===== config.mk =====
export PLATFORM = ihp-sg13g2
export DESIGN_NAME = pipe_adder
export DESIGN_NICKNAME = d
export VERILOG_FILES = /design/src/rtl/pipe_adder_pkg.sv /design/src/rtl/adder_slice.sv /design/src/rtl/pipe_adder.sv
export SDC_FILE = /design/constraint.sdc
export NUM_CORES = 1
export LEC_CHECK = 0
export BUFFER_PORTS_ARGS = -buffer_cell sg13g2_buf_2
export CAP_MARGIN = 20
export CELL_PAD_IN_SITES_DETAIL_PLACEMENT = 0
export CELL_PAD_IN_SITES_GLOBAL_PLACEMENT = 2
export CORE_ASPECT_RATIO = 1.75
export CORE_UTILIZATION = 25
export CTS_CLUSTER_DIAMETER = 100
export CTS_CLUSTER_SIZE = 5
export DETAILED_ROUTE_END_ITERATION = 10
export PLACE_DENSITY = 0.59
export SLEW_MARGIN = 20
export SYNTH_ARGS = -nofsm -noshare
export SYNTH_HDL_FRONTEND = slang
export SYNTH_SLANG_ARGS = --single-unit

===== constraint.sdc =====
create_clock -name clk -period 1.5 [get_ports clk]
set_input_delay 0.375 -clock clk [delete_from_list [all_inputs] [get_ports clk]]
set_output_delay 0.375 -clock clk [all_outputs]
set_load 0.02 [all_outputs]

===== src/rtl/pipe_adder_pkg.sv =====
// pipe_adder_pkg: shared op encoding and saturation constants for pipe_adder.
package pipe_adder_pkg;

  localparam logic OP_ADD = 1'b0;
  localparam logic OP_SUB = 1'b1;

  // Widest datapath the saturation helpers can describe.
  localparam int SAT_MAX_W = 1024;

  // Largest positive two's-complement value of width w: 0x7F..F.
  function automatic logic [SAT_MAX_W-1:0] sat_max(input int w);
    logic [SAT_MAX_W-1:0] v;
    v = '0;
    for (int i = 0; i < w - 1; i++) v[i] = 1'b1;
    return v;
  endfunction

  // Most negative two's-complement value of width w: 0x80..0.
  function automatic logic [SAT_MAX_W-1:0] sat_min(input int w);
    logic [SAT_MAX_W-1:0] v;
    v = '0;
    v[w-1] = 1'b1;
    return v;
  endfunction

endpackage


===== src/rtl/adder_slice.sv =====
// adder_slice: CHUNK-bit combinational add with carry in/out. It also
// exposes the carry into its MSB so the top slice can derive signed overflow.
module adder_slice #(
  parameter int CHUNK = 8
) (
  input  logic [CHUNK-1:0] i_a,
  input  logic [CHUNK-1:0] i_b,
  input  logic             i_cin,
  output logic [CHUNK-1:0] o_sum,
  output logic             o_cout,
  output logic             o_cmsb
);

  logic [CHUNK:0] w_full;

  assign w_full = {1'b0, i_a} + {1'b0, i_b} + (CHUNK+1)'(i_cin);
  assign o_sum  = w_full[CHUNK-1:0];
  assign o_cout = w_full[CHUNK];
  // The sum bit is a ^ b ^ carry-in, so the carry into the MSB falls out of it.
  assign o_cmsb = i_a[CHUNK-1] ^ i_b[CHUNK-1] ^ w_full[CHUNK-1];

endmodule


===== src/rtl/pipe_adder.sv =====
// pipe_adder: pipelined WIDTH-bit add/sub, one CHUNK slice per stage.
// Stage k adds slice k and registers its carry for stage k+1. The operand
// bits not yet consumed travel down the pipe shifted right, so every stage
// always adds bits [CHUNK-1:0]. Finished low slices ride along in the
// partial-sum registers, which lets all result bits leave together.
// The optional macro PIPE_ADDER_SAT_EN clamps sum on signed overflow.
import pipe_adder_pkg::*;

module pipe_adder #(
  parameter int WIDTH = 32,
  parameter int CHUNK = 8
) (
  input  logic             clk,
  input  logic             rst_n,
  input  logic             in_valid,
  output logic             in_ready,
  input  logic [WIDTH-1:0] in_1,
  input  logic [WIDTH-1:0] in_2,
  input  logic             c_in,
  input  logic             sub,
  output logic             out_valid,
  input  logic             out_ready,
  output logic [WIDTH-1:0] sum,
  output logic             c_out,
  output logic             ovf
);

  localparam int STAGES = WIDTH / CHUNK;

`ifdef PIPE_ADDER_SAT_EN
  localparam logic [WIDTH-1:0] SAT_MAX = WIDTH'(sat_max(WIDTH));
  localparam logic [WIDTH-1:0] SAT_MIN = WIDTH'(sat_min(WIDTH));
`endif

  logic             w_adv;
  logic [WIDTH-1:0] w_bp;
  logic             w_seed;

  // The whole pipe moves together whenever the output slot is free or draining.
  assign w_adv    = !out_valid || out_ready;
  assign in_ready = w_adv;

  // Subtraction is A + ~B + 1, and a borrow-in removes that +1.
  assign w_bp   = (sub == OP_SUB) ? ~in_2 : in_2;
  assign w_seed = (sub == OP_SUB) ? ~c_in : c_in;

  for (genvar k = 0; k < STAGES; k++) begin : g_stg
    logic [WIDTH-1:0] w_a, w_b, w_sp, w_sn, w_sd;
    logic             w_ci, w_vi;
    logic [CHUNK-1:0] w_slice;
    logic             w_co, w_cmsb;
    logic [WIDTH-1:0] r_s;
    logic             r_v;

    if (k == 0) begin : g_in
      assign w_a  = in_1;
      assign w_b  = w_bp;
      assign w_ci = w_seed;
      assign w_sp = '0;
      assign w_vi = in_valid;
    end else begin : g_in
      assign w_a  = g_stg[k-1].g_mid.r_a;
      assign w_b  = g_stg[k-1].g_mid.r_b;
      assign w_ci = g_stg[k-1].g_mid.r_c;
      assign w_sp = g_stg[k-1].r_s;
      assign w_vi = g_stg[k-1].r_v;
    end

    adder_slice #(.CHUNK(CHUNK)) u_slice (
      .i_a    (w_a[CHUNK-1:0]),
      .i_b    (w_b[CHUNK-1:0]),
      .i_cin  (w_ci),
      .o_sum  (w_slice),
      .o_cout (w_co),
      .o_cmsb (w_cmsb)
    );

    // Drop this stage's slice into its position in the partial result.
    always_comb begin
      w_sn = w_sp;
      w_sn[k*CHUNK +: CHUNK] = w_slice;
    end

    // Valid bit and partial result advance with the pipe; bubbles carry v=0.
    always_ff @(posedge clk or negedge rst_n) begin
      if (!rst_n) begin
        r_v <= 1'b0;
        r_s <= '0;
      end else if (w_adv) begin
        r_v <= w_vi;
        r_s <= w_sd;
      end
    end

    if (k != STAGES - 1) begin : g_mid
      logic [WIDTH-1:0] r_a, r_b;
      logic             r_c;
      logic             w_unused_cmsb;

      assign w_sd          = w_sn;
      assign w_unused_cmsb = w_cmsb;

      // Forward the unconsumed operand slices and this stage's carry.
      always_ff @(posedge clk or negedge rst_n) begin
        if (!rst_n) begin
          r_a <= '0;
          r_b <= '0;
          r_c <= 1'b0;
        end else if (w_adv) begin
          r_a <= w_a >> CHUNK;
          r_b <= w_b >> CHUNK;
          r_c <= w_co;
        end
      end
    end else begin : g_last
      logic r_cout, r_ovf;
      logic w_ovf;
      logic w_unused_hi;

      assign w_ovf       = w_cmsb ^ w_co;
      assign w_unused_hi = ^{w_a >> CHUNK, w_b >> CHUNK};

      // Final result, clamped to the signed extreme on overflow when enabled.
      always_comb begin
        w_sd = w_sn;
`ifdef PIPE_ADDER_SAT_EN
        // Overflow needs equal operand signs, so A's sign gives the true sign.
        if (w_ovf) w_sd = w_a[CHUNK-1] ? SAT_MIN : SAT_MAX;
`endif
      end

      // Flags are captured alongside the final slice.
      always_ff @(posedge clk or negedge rst_n) begin
        if (!rst_n) begin
          r_cout <= 1'b0;
          r_ovf  <= 1'b0;
        end else if (w_adv) begin
          r_cout <= w_co;
          r_ovf  <= w_ovf;
        end
      end
    end
  end

  assign out_valid = g_stg[STAGES-1].r_v;
  assign sum       = g_stg[STAGES-1].r_s;
  assign c_out     = g_stg[STAGES-1].g_last.r_cout;
  assign ovf       = g_stg[STAGES-1].g_last.r_ovf;

endmodule


; Word level (Yosys, flattened, before mapping)
; Cells that the tools add are included.
[word_totals]
register_bits = 185
[classes]
n_mux = 2
n_addsub = 8
n_reduce_logical = 2
bitwise = 5
[op_table]
columns = op, count
row1 = $add 8x8->9, 4
row2 = $add 9x1->9, 4
row3 = $mux 32, 1
row4 = $not 32->32, 1
row5 = $xor 1x1->1, 3
row6 = $logic_not 1->1, 1
row7 = $logic_or 1x1->1, 1
row8 = $mux 1, 1
row9 = $not 1->1, 1

; Longest topological paths before layout
; Gate-level depths: netlist of run 1.
[depth]
word_depth = 4
ltp_mapped = 10
ltp_nobuf = 7

; Modules after synthesis
; Synthesis of run 1 repeated with hierarchy kept, for this count alone.
[hier_totals]
cells_unflattened = 658
area_unflattened_um2 = 16193.4
[by_module_without_submodules]
columns = mod, cells_per_inst, area_each_um2, instances
row1 = pipe_adder, 430, 13784.0, 1
row2 = adder_slice, 57, 602.3, 4

; Worst setup path after synthesis of run 1
; No wires, ideal clock.
[synth_path]
path_type = in2reg
from = in in_2[0]
to = reg g_stg[0].r_s[4]
setup_slack_ps = 19
setup_ps = 129
t_arrival_ps = 1352
path_buffers = 2
stages = 9
cell_sequence = buf_8 o21ai_1 a21oi_2 a221oi_1 a22oi_1 buf_4 a221oi_1 nand4_1 o21ai_1
[synth_via]
elab_chain_cells = 4
[synth_lines]
columns = item, line_no
row1 = "start, declared", pipe_adder.sv:18  ; input logic [WIDTH-1:0] in_2,
row2 = $not 32->32, pipe_adder.sv:44  ; assign w_bp = (sub == OP_SUB) ? ~in_2 : in_2;
row3 = $mux 32 (*), pipe_adder.sv:44
row4 = $add 8x8->9 (*), adder_slice.sv:16  ; assign w_full = {1'b0, i_a} + {1'b0, i_b} + (CHUNK+1)'(i_cin);
row5 = $add 9x1->9 (*), adder_slice.sv:16
row6 = "end signal, assigned", pipe_adder.sv:91  ; r_s <= w_sd;
row7 = "end, declared", pipe_adder.sv:52  ; logic [WIDTH-1:0] r_s;
; Mark *: on every way between the ends. The rest lies on a longest branch, timed or not.
; A chain may end at the register's enable or synchronous reset.

; Worst setup path after layout of run 1
[layout_path]
from = reg g_stg[2].g_mid.r_b[2]
to = reg g_stg[3].g_last.r_ovf (netlist: ovf)
[layout_via]
elab_chain_cells = 4
[layout_lines]
columns = item, line_no
row1 = "start, declared", pipe_adder.sv:96  ; logic [WIDTH-1:0] r_a, r_b;
row2 = "start signal, assigned", pipe_adder.sv:111  ; r_b <= w_b >> CHUNK;
row3 = $add 8x8->9 (*), adder_slice.sv:16
row4 = $add 9x1->9 (*), adder_slice.sv:16
row5 = $xor 1x1->1, adder_slice.sv:20  ; assign o_cmsb = i_a[CHUNK-1] ^ i_b[CHUNK-1] ^ w_full[CHUNK-1];
row6 = $xor 1x1->1 (*), pipe_adder.sv:120  ; assign w_ovf = w_cmsb ^ w_co;
row7 = "end signal, assigned", pipe_adder.sv:139  ; r_ovf <= w_ovf;
row8 = "end, declared", pipe_adder.sv:116  ; logic r_cout, r_ovf;
; Marks and branches as above.

==> qor.yml, run 1 <==
status: "finished with violations"
violations: "fanout limit"
row_count: 89
grt_setup_unrepaired: "true"
p_sw_mw: 5.36
cts_tree: "done"
critPathSlowestCell: "dfrbpq_1"
gp_congestion: 0.492
period_needed_ns: 1.44
routed_wl_mm: 31.9
drc_errors: 0
htreeDepth: 5
maxCapViolations: 0
antenna_left: 0
start_util_pct: 25.4
seq_area_frac_synth_pct: 54.6
drv_fanout: 1
min_from: "in_1[25]"
drt-pass1-iter-count: 4
ir_worst_vdd_uv: 41600
syn2layout_area_growth_pct: 24.5
swShare_pct: 23.7
setup_viol: 0
synth.largest_area_cell: "dfrbpq_1"
grt_pass1_vias: 7065
r2r-end: "ovf"
crit_family: "compound AO/OA/AOI/OAI gates"
clk_path_buf_depth: 3
arrival_ns: 1.62
dp_slack_ns: -0.149
dr_wl_metal3_mm: 14.5
maxSlewHeadroom_pct: 90.3
r2r-start: "g_stg[2].g_mid.r_b[2]"
synth_xor_area_share_pct: 7.61
ff2ff_path_depth: 8
antenna_cells: 0
cts.clk_slew.worst_paths_ns: 0.02
worst_setup_path_start_kind: "flop"
ctsHoldBuffers: 0
intPower_mw: 17.3
crit_fanout: 6
slew_viol_final: 0
crit_path_end_kind: "flop"
grt_max_degree: 17
via_count: 6441
synth.area.top_cells: "dfrbpq_1 (55%), mux2_1 (13%), xnor2_1 (5.9%)"
synth_simple_gate_area_share_pct: 10.2
synth_nets: 912
p_comb_share_pct: 23.9
grt_pass1_wl_mm: 49.2
synth_mux_area_share_pct: 12.8
grt_use_metal2_pct: 12.0
period_share_pct: 95.9
cpMostUsedCell: "a221oi_1"
cts_sinks: 185
max_slew.worst_pin.slew_ns: 0.244
cts_root_buf: "buf_16"
drive_gt1_share_pct: 20.8
synth_area_per_cell_um2: 19.7
hold_path.class: "in2reg"
metal3_usage_pct: 8.37
overflow: 0
grt_antenna_before_repair: 0
fmax_ghz: 0.695
coreArea_um2: 65400
place_area_um2: 18400
synth-seq-cells: 185
nFillCells: 4233
nWellTaps: 0
grt.busiest_layer: "Metal2"
cp_cell_sequence: "or2_1, a221oi_1, or3_1, a221oi_1, a21oi_2, buf_8, mux2_1, a21oi_1"
wl_per_cell_um: 29.6
ys_warn_count: 1
grt_use_metal4_pct: 0
nets: 1144
dieArea_um2: 86400
dr.first_iter.drc_count: 201
power_frac_clock_pct: 29.2
die_h_um: 376
crit_start: "g_stg[2].g_mid.r_b[2]"
setup_ws_ns: 0.0619
synth_area_um2: 16600
required_ns: 1.68
setup_tns_ns: 0
track_usage_pct: 5.03
vias_per_cell: 5.97
synthDistinctLibCells: 36
clock_latency_ns: 0.30
design_area_um2: 20700
hold_violations: 0
endpoint: "ovf"
ioPinCount: 106
powerDensity_nw_per_um2: 1100
worst-setup-path-type: "reg2reg"
worst-path-buf-inv: 1
netlist.area_leader.share_pct: 54.6
rrSetupSlack_ns: 0.06
cp_slowest_stage_delay_ns: 0.24
p_leak_nw: 2950
hold_slack_ns: 0.262
cp.depth: 8
port_buffers: 105
hpwl_mm: 24.5
synth_comb_area_leader: "multiplexers"
cts_made_buffers: 49
power_frac_seq_pct: 46.9
synth-compound-area-share_pct: 9.82
syn_inst: 842
min_path_cells: 2
routedLengthmetal2_mm: 17.3
metal4_length_um: 93
fin_worst_skew_ns: 0.0126
die_w_um: 230
==> worst reg2reg max path, stage by stage, from the launching register on <==
cell	delay [ns]
dfrbpq_1	0.24
or2_1	0.14
a221oi_1	0.22
or3_1	0.19
a221oi_1	0.11
a21oi_2	0.10
buf_8	0.10
mux2_1	0.15
a21oi_1	0.07
==> worst min-delay path by stage <==
stage,endpoint,slack [ns]
final,g_stg[0].g_mid.r_a[17],0.26
after global routing,g_stg[0].g_mid.r_a[16],0.18
after CTS,g_stg[0].g_mid.r_a[12],0.22
after detailed placement,g_stg[2].g_mid.r_b[5],0.27
after global placement,g_stg[0].g_mid.r_b[22],0.27
after floorplan,g_stg[0].g_mid.r_b[16],0.26
==> registers in the layout, indices dropped and copies added, names as in the netlist <==
| register | flops |
|---|---|
| g_stg.r_s | 48 |
| g_stg.g_mid.r_b | 48 |
| out_valid | 1 |
| g_stg.r_v | 3 |
| sum | 32 |
| ovf | 1 |
| g_stg.g_mid.r_a | 48 |
| c_out | 1 |
| g_stg.g_mid.r_c | 3 |
==> layout make-up <==
cell class              instances  area, µm²  share of cell area, %
flip-flops and latches        185       9060                   43.9
multi-input cells             563       6740                   32.6
clock buffers                  49       2220                   10.8
clock inverters                 7       38.1                  0.184
inverters                      19        111                  0.536
repair buffers                256       2490                   12.0
==> Yosys cell counts (all sizes together) <==
cell    number
dfrbpq     185
mux2       117
o21ai       84
buf         75
nand2       72
xnor2       68
a21oi       39
nor2        34
inv         19
nor3        19
xor2        19
a221oi      18
or2         16
nand3       13
a22oi       11
a21o        10
nor2b        8
and2         7
or3          7
and3         5
nand2b       5
nor4         5
and4         2
nand3b       2
nand4        1
or4          1
==> logic make-up (layout without fill, tap and decap cells) <==
family / count (synthesis) / count (layout)
AO/OA/AOI/OAI: 162 / 162
XOR/XNOR: 87 / 87
buffers and inverters: 94 / 331
flip-flops: 185 / 185
multiplexers: 117 / 117
AND/OR/NAND/NOR: 197 / 197
==> power groups by stage <==
stage | Sequential, mW | Clock [mW] | Combinational [mW]
after floorplan | 10.5 | 0 | 3.83
after global placement | 10.7 | 0 | 5.43
after detailed placement | 10.7 | 0 | 5.44
after CTS | 10.7 | 6.71 | 5.50
after global routing | 10.9 | 6.93 | 6.05
final | 10.6 | 6.61 | 5.41
==> layer usage <==
| layer | vias up | share of wire, % |
|---|---|---|
| Metal1 | 3518 | - |
| Metal2 | 2886 | 54 |
| Metal3 | 37 | 45 |
| Metal4 | 0 | 0.29 |
| Metal5 | - | 0 |
==> cells in the final DEF, fill, tap and decap left out, drive strengths merged <==
cell	count
or3	7
xor2	19
nor2	34
nor4	5
and4	2
nand2b	5
or4	1
a21oi	39
buf	305
or2	16
mux2	117
nand4	1
a221oi	18
inv	26
nor3	19
xnor2	68
nand2	72
nor2b	8
a21o	10
a22oi	11
and3	5
o21ai	84
nand3	13
and2	7
dfrbpq	185
nand3b	2
==> through the flow <==
step                instances  utilization [%]  power (mW)
floorplan                 842                -        14.3
global placement         1022             28.1        16.1
detailed placement       1022             28.1        16.2
CTS                      1079             31.6        22.9
global route             1079             31.6        23.9
finish                   1079             31.6        22.6
==> timing repair <==
item                       in CTS  in global routing
hold endpoints to repair        0                  0
setup endpoints to repair       1                  9
resized for setup               1                  6
setup buffers                   1                  0
pin swaps                       0                  2
(Power assumes the default switching activity.)
==> inputs of run 2 (changes only) <==
--- a/config.mk
+++ b/config.mk
@@ -16,3 +16,3 @@
 export DETAILED_ROUTE_END_ITERATION = 10
-export PLACE_DENSITY = 0.59
+export PLACE_DENSITY_LB_ADDON = 0.1
 export SLEW_MARGIN = 20
==> constraint.sdc (replaced) <==
create_clock -name clk -period 1.5 [get_ports clk]
set_input_delay 0.15 -clock clk [delete_from_list [all_inputs] [get_ports clk]]
set_output_delay 0.15 -clock clk [all_outputs]
set_load 0.02 [all_outputs]
==> run 2 against run 1 <==
Effect of this change: the run still ends with fanout limit unresolved; sequential power barely moved; design area rose by 0.14%; critical path depth did not move; combinational power fell by 2%; clock skew rose by 0.00096 ns; die area did not move; setup slack improved by 0.075 ns; final cell count barely moved; via count fell by 1.1%; hold slack got worse by 0.20 ns; critical endpoint is now g_stg[1].r_s[15].
==> qor.yml, run 2 (synthesized netlist as in run 1, its figures left out) <==
critPathSlowestCell: "dfrbpq_1"
clk_path_buf_depth: 3
crit_path_end_kind: "flop"
drive_gt1_share_pct: 18.1
fmax_ghz: 0.734
die_h_um: 376
coreArea_um2: 65400
final_common_cell: "dfrbpq_1"
wl_per_cell_um: 30.4
worst-setup-path-type: "reg2reg"
p_leak_nw: 2940
grt_max_degree: 17
drv_fanout: 1
row_count: 89
setup_viol: 0
cts_root_buf: "buf_16"
hold_path.class: "in2reg"
metal4_length_um: 45
setup_ws_ns: 0.137
period_share_pct: 90.9
nWellTaps: 0
hold_violations: 0
syn2layout_area_growth_pct: 24.7
hpwl_mm: 25.2
grt_pass1_vias: 7046
die_w_um: 230
maxCapViolations: 0
status: "finished with violations"
dp_slack_ns: 0.0467
slew_viol_final: 0
cts.clk_slew.worst_paths_ns: 0.02
drt-pass1-iter-count: 4
gp_congestion: 0.491
ioPinCount: 106
vias_per_cell: 5.90
required_ns: 1.69
worst_setup_path_start_kind: "flop"
arrival_ns: 1.55
powerDensity_nw_per_um2: 1090
period_needed_ns: 1.36
track_usage_pct: 5.14
maxSlewHeadroom_pct: 88.2
clock_latency_ns: 0.30
routed_wl_mm: 32.9
nets: 1145
htreeDepth: 5
antenna_left: 0
port_buffers: 105
start_util_pct: 25.4
setup_tns_ns: 0
via_count: 6369
cp_slowest_stage_delay_ns: 0.22
dieArea_um2: 86400
cpMostUsedCell: "a221oi_1"
cts_made_buffers: 49
max_slew.worst_pin.slew_ns: 0.297
grt_pass1_wl_mm: 50.0
final_cell_mix: "dfrbpq_1 (184), buf_2 (123), mux2_1 (116), buf_1 (91), o21ai_1 (84)"
drc_errors: 0
overflow: 0
routedLengthmetal2_mm: 18.8
violations: "fanout limit"
grt_setup_unrepaired: "false"
dr_wl_metal3_mm: 14.0
cts_sinks: 185
largestRegisters: "g_stg.g_mid.r_a x48, g_stg.g_mid.r_b x48, g_stg.r_s x48"
nFillCells: 4251
crit_fanout: 5
antenna_cells: 0
ff2ff_path_depth: 8
min_path_cells: 2
cp_cell_sequence: "a21oi_1, nor3_2, a221oi_1, or4_1, a221oi_1, buf_1, and4_1, nor4_1"
cts_tree: "done"
dr.first_iter.drc_count: 187
fin_worst_skew_ns: 0.0136
grt_antenna_before_repair: 0
ir_worst_vdd_uv: 16700
==> run 2: power breakdown <==
group | total, mW | switching (mW) | internal [mW]
sequential | 10.7 | 1.01 | 9.65
clock | 6.60 | 1.85 | 4.74
combinational | 5.28 | 2.49 | 2.79
==> run 2: metal layers <==
| layer | vias to the layer above | GRT usage, % | share of wire (%) |
|---|---|---|---|
| Metal5 | - | 0 | 0 |
| Metal4 | 0 | 0 | 0.14 |
| Metal3 | 10 | 7.98 | 43 |
| Metal1 | 3525 | - | - |
| Metal2 | 2834 | 13.0 | 57 |
==> run 2: worst paths after layout <==
kind	startpoint	to	slack, ns
worst max register to register	g_stg[0].g_mid.r_a[0]	g_stg[1].r_s[15]	0.14
worst min register to register	sum[28]	sum[28]	0.28
worst min-delay path	in_1[22]	g_stg[0].g_mid.r_a[14]	0.06
min in group asynchronous	rst_n	g_stg[0].g_mid.r_a[12]	0.14
max in group asynchronous	rst_n	g_stg[0].g_mid.r_b[9]	0.83
worst max-delay path	g_stg[0].g_mid.r_a[0]	g_stg[1].r_s[15]	0.14
==> run 2: per-stage QoR <==
| step | utilization [%] | power [mW] | hold WS (ns) | std cells | cell area [µm²] |
|---|---|---|---|---|---|
| after global routing | 31.6 | 23.8 | 0.00718 | 1080 | 20700 |
| after floorplan | - | 14.3 | 0.247 | 842 | 16600 |
| after detailed placement | 27.3 | 16.1 | 0.276 | 993 | 17900 |
| after CTS | 31.1 | 22.8 | 0.00342 | 1059 | 20300 |
| after global placement | 27.3 | 16.1 | 0.271 | 993 | 17900 |
| final | 31.6 | 22.5 | 0.0622 | 1080 | 20700 |
==> run 2: critical path, delay by kind of cell, from the launching register on <==
kind	cells	cell delay (ns)
AND/OR/NAND/NOR	4	0.57
flip-flops	1	0.22
AO/OA/AOI/OAI	3	0.29
buffers and inverters	1	0.16
==> run 2: final cells by class <==
cell class / instances / area (µm²) / share of cell area (%)
flip-flops and latches: 185 / 9060 / 43.8
multi-input cells: 563 / 6720 / 32.5
repair buffers: 257 / 2530 / 12.2
clock buffers: 49 / 2220 / 10.7
inverters: 19 / 111 / 0.535
clock inverters: 7 / 38.1 / 0.184
==> run 2: what timing repair did <==
| action | in CTS | in global routing |
|---|---|---|
| endpoints found under the hold margin | 10 | 21 |
| setup buffers | 0 | 0 |
| setup endpoints to repair | 1 | 4 |
| resized for setup | 6 | 3 |
| hold buffers | 10 | 21 |
==> inputs of run 3 (changes only) <==
- CORE_UTILIZATION: 25 -> 37
==> run 3 against run 2 <==
Effect of this change: the run still ends with fanout limit unresolved; clock skew up 0.0016 ns; die area down 29%; global-route usage up 1.4 points; non-clock buffer count up 8; register-to-register slack worse by 0.04 ns; hold slack worse by 0.034 ns; design area down 2.7%; final cell count up 0.74%; sequential cell count unchanged; combinational power down 3%; critical endpoint unchanged; fmax down 3.2%.
==> qor.yml, run 3 (synthesized netlist as in run 1, its figures left out) <==
power_frac_clock_pct: 23.0
max_slew.worst_pin.slew_ns: 0.314
routed_wl_mm: 29.0
ioPinCount: 106
coreArea_um2: 44100
antenna_cells: 0
design_area_um2: 20100
vias_per_cell: 6.01
ir_worst_vdd_uv: 14100
cts_sinks: 185
port_buffers: 105
hold_violations: 0
powerDensity_nw_per_um2: 1020
power_frac_seq_pct: 51.9
htreeDepth: 5
crit_path_end_kind: "flop"
wl_per_cell_um: 26.6
grt_setup_unrepaired: "false"
grt_antenna_before_repair: 0
status: "finished with violations"
violations: "fanout limit"
syn2layout_area_growth_pct: 21.3
p_sw_mw: 4.94
drc_errors: 0
drive_gt1_share_pct: 17.6
track_usage_pct: 6.49
utilization_pct: 45.6
final_cell_mix: "dfrbpq_1 (185), buf_2 (124), mux2_1 (116), o21ai_1 (84), buf_1 (81)"
cts_tree: "done"
grt_pass1_wl_mm: 46.6
period_needed_ns: 1.41
gp_congestion: 0.502
drt-pass1-iter-count: 4
nWellTaps: 0
hold_slack_ns: 0.0287
row_count: 73
intPower_mw: 15.6
fmax_ghz: 0.710
grt_max_degree: 17
nets: 1153
dr.first_iter.drc_count: 209
grt_pass1_vias: 7065
drv_fanout: 1
p_leak_nw: 1640
setup_viol: 0
hold_path.class: "in2reg"
clk_path_buf_depth: 3
place_area_um2: 17800
clock_latency_ns: 0.39
via_count: 6538
dr_wl_metal3_mm: 12.1
die_w_um: 195
period_share_pct: 93.9
crit_fanout: 6
p_comb_share_pct: 25.1
final_common_cell: "dfrbpq_1"
cts_root_buf: "buf_8"
required_ns: 1.77
die_h_um: 315
worst_setup_path_start_kind: "flop"
worst-setup-path-type: "reg2reg"
maxCapViolations: 0
antenna_left: 0
swShare_pct: 24.1
slew_viol_final: 0
overflow: 0
metal4_length_um: 315
dieArea_um2: 61500
routedLengthmetal2_mm: 16.5
finalPower_mw: 20.5
hpwl_mm: 22.2
cts_made_buffers: 49
fin_worst_skew_ns: 0.0152
maxSlewHeadroom_pct: 87.5
cts.clk_slew.worst_paths_ns: 0.03
arrival_ns: 1.67
start_util_pct: 37.6
largestRegisters: "g_stg.g_mid.r_a x48, g_stg.g_mid.r_b x48, g_stg.r_s x48"
setup_tns_ns: 0
[run 3: changes by cell type in the layout (fill, tap and decap cells not counted), moves of 4 or more]
| cell | delta |
|---|---|
| buf_1 | -10 |
| buf_16 | -33 |
| buf_4 | +4 |
| buf_8 | +29 |
| dlygate4sd3_1 | +16 |
[run 3: power by group through the flow]
stage	logic (mW)	registers, mW	clock network, mW
after global placement	5.03	10.7	0
after detailed placement	5.10	10.7	0
after CTS	5.21	10.7	4.79
final	5.14	10.6	4.72
after floorplan	3.83	10.5	0
after global routing	5.73	10.9	5.02
[run 3: repair_timing]
item,in CTS,in global routing
endpoints found under the hold margin,47,1
hold buffers,47,1
setup buffers,0,3
resized for setup,0,3
endpoints found under the setup margin,0,7
[run 3: per-layer routing]
metal | global-route usage [%] | share of wire, % | vias up
Metal1 | - | - | 3542
Metal2 | 16.9 | 57 | 2925
Metal3 | 9.84 | 42 | 71
Metal4 | 0 | 1.1 | 0
Metal5 | 0 | 0 | -
[run 3: final timing paths]
kind / from / slack (ns) / cells past startpoint / end
min in group asynchronous: rst_n / 0.17 / 2 / g_stg[2].g_mid.r_a[5]
worst max-delay path: g_stg[0].g_mid.r_b[0] / 0.09 / 8 / g_stg[1].r_s[15]
worst max register to register: g_stg[0].g_mid.r_b[0] / 0.09 / 8 / g_stg[1].r_s[15]
worst min-delay path: in_2[29] / 0.03 / 3 / g_stg[0].g_mid.r_b[21]
worst min register to register: g_stg[0].g_mid.r_b[12] / 0.28 / 2 / g_stg[1].g_mid.r_b[4]
max in group asynchronous: rst_n / 0.97 / 4 / g_stg[1].g_mid.r_a[3]
[run 3: cell type report]
type                    count  area [µm²]
flip-flops and latches    185        9060
inverters                  19         109
fillers                  2594       24000
clock inverters             7        38.1
clock buffers              49        1500
repair buffers            265        2710
multi-input cells         563        6710
[run 3: worst max-delay path: stages (launching register included)]
cell	delay, ns
dfrbpq_1	0.23
a21oi_1	0.11
nor3_2	0.14
a221oi_1	0.06
or4_1	0.26
a221oi_1	0.15
buf_2	0.14
and4_1	0.17
nor4_1	0.05
[run 3: stage by stage]
| step | setup WS, ns | std cells |
|---|---|---|
| floorplan | 0.211 | 842 |
| global placement | 0.0465 | 981 |
| detailed placement | 0.0221 | 981 |
| CTS | 0.0324 | 1084 |
| global route | 0.0164 | 1088 |
| finish | 0.0920 | 1088 |
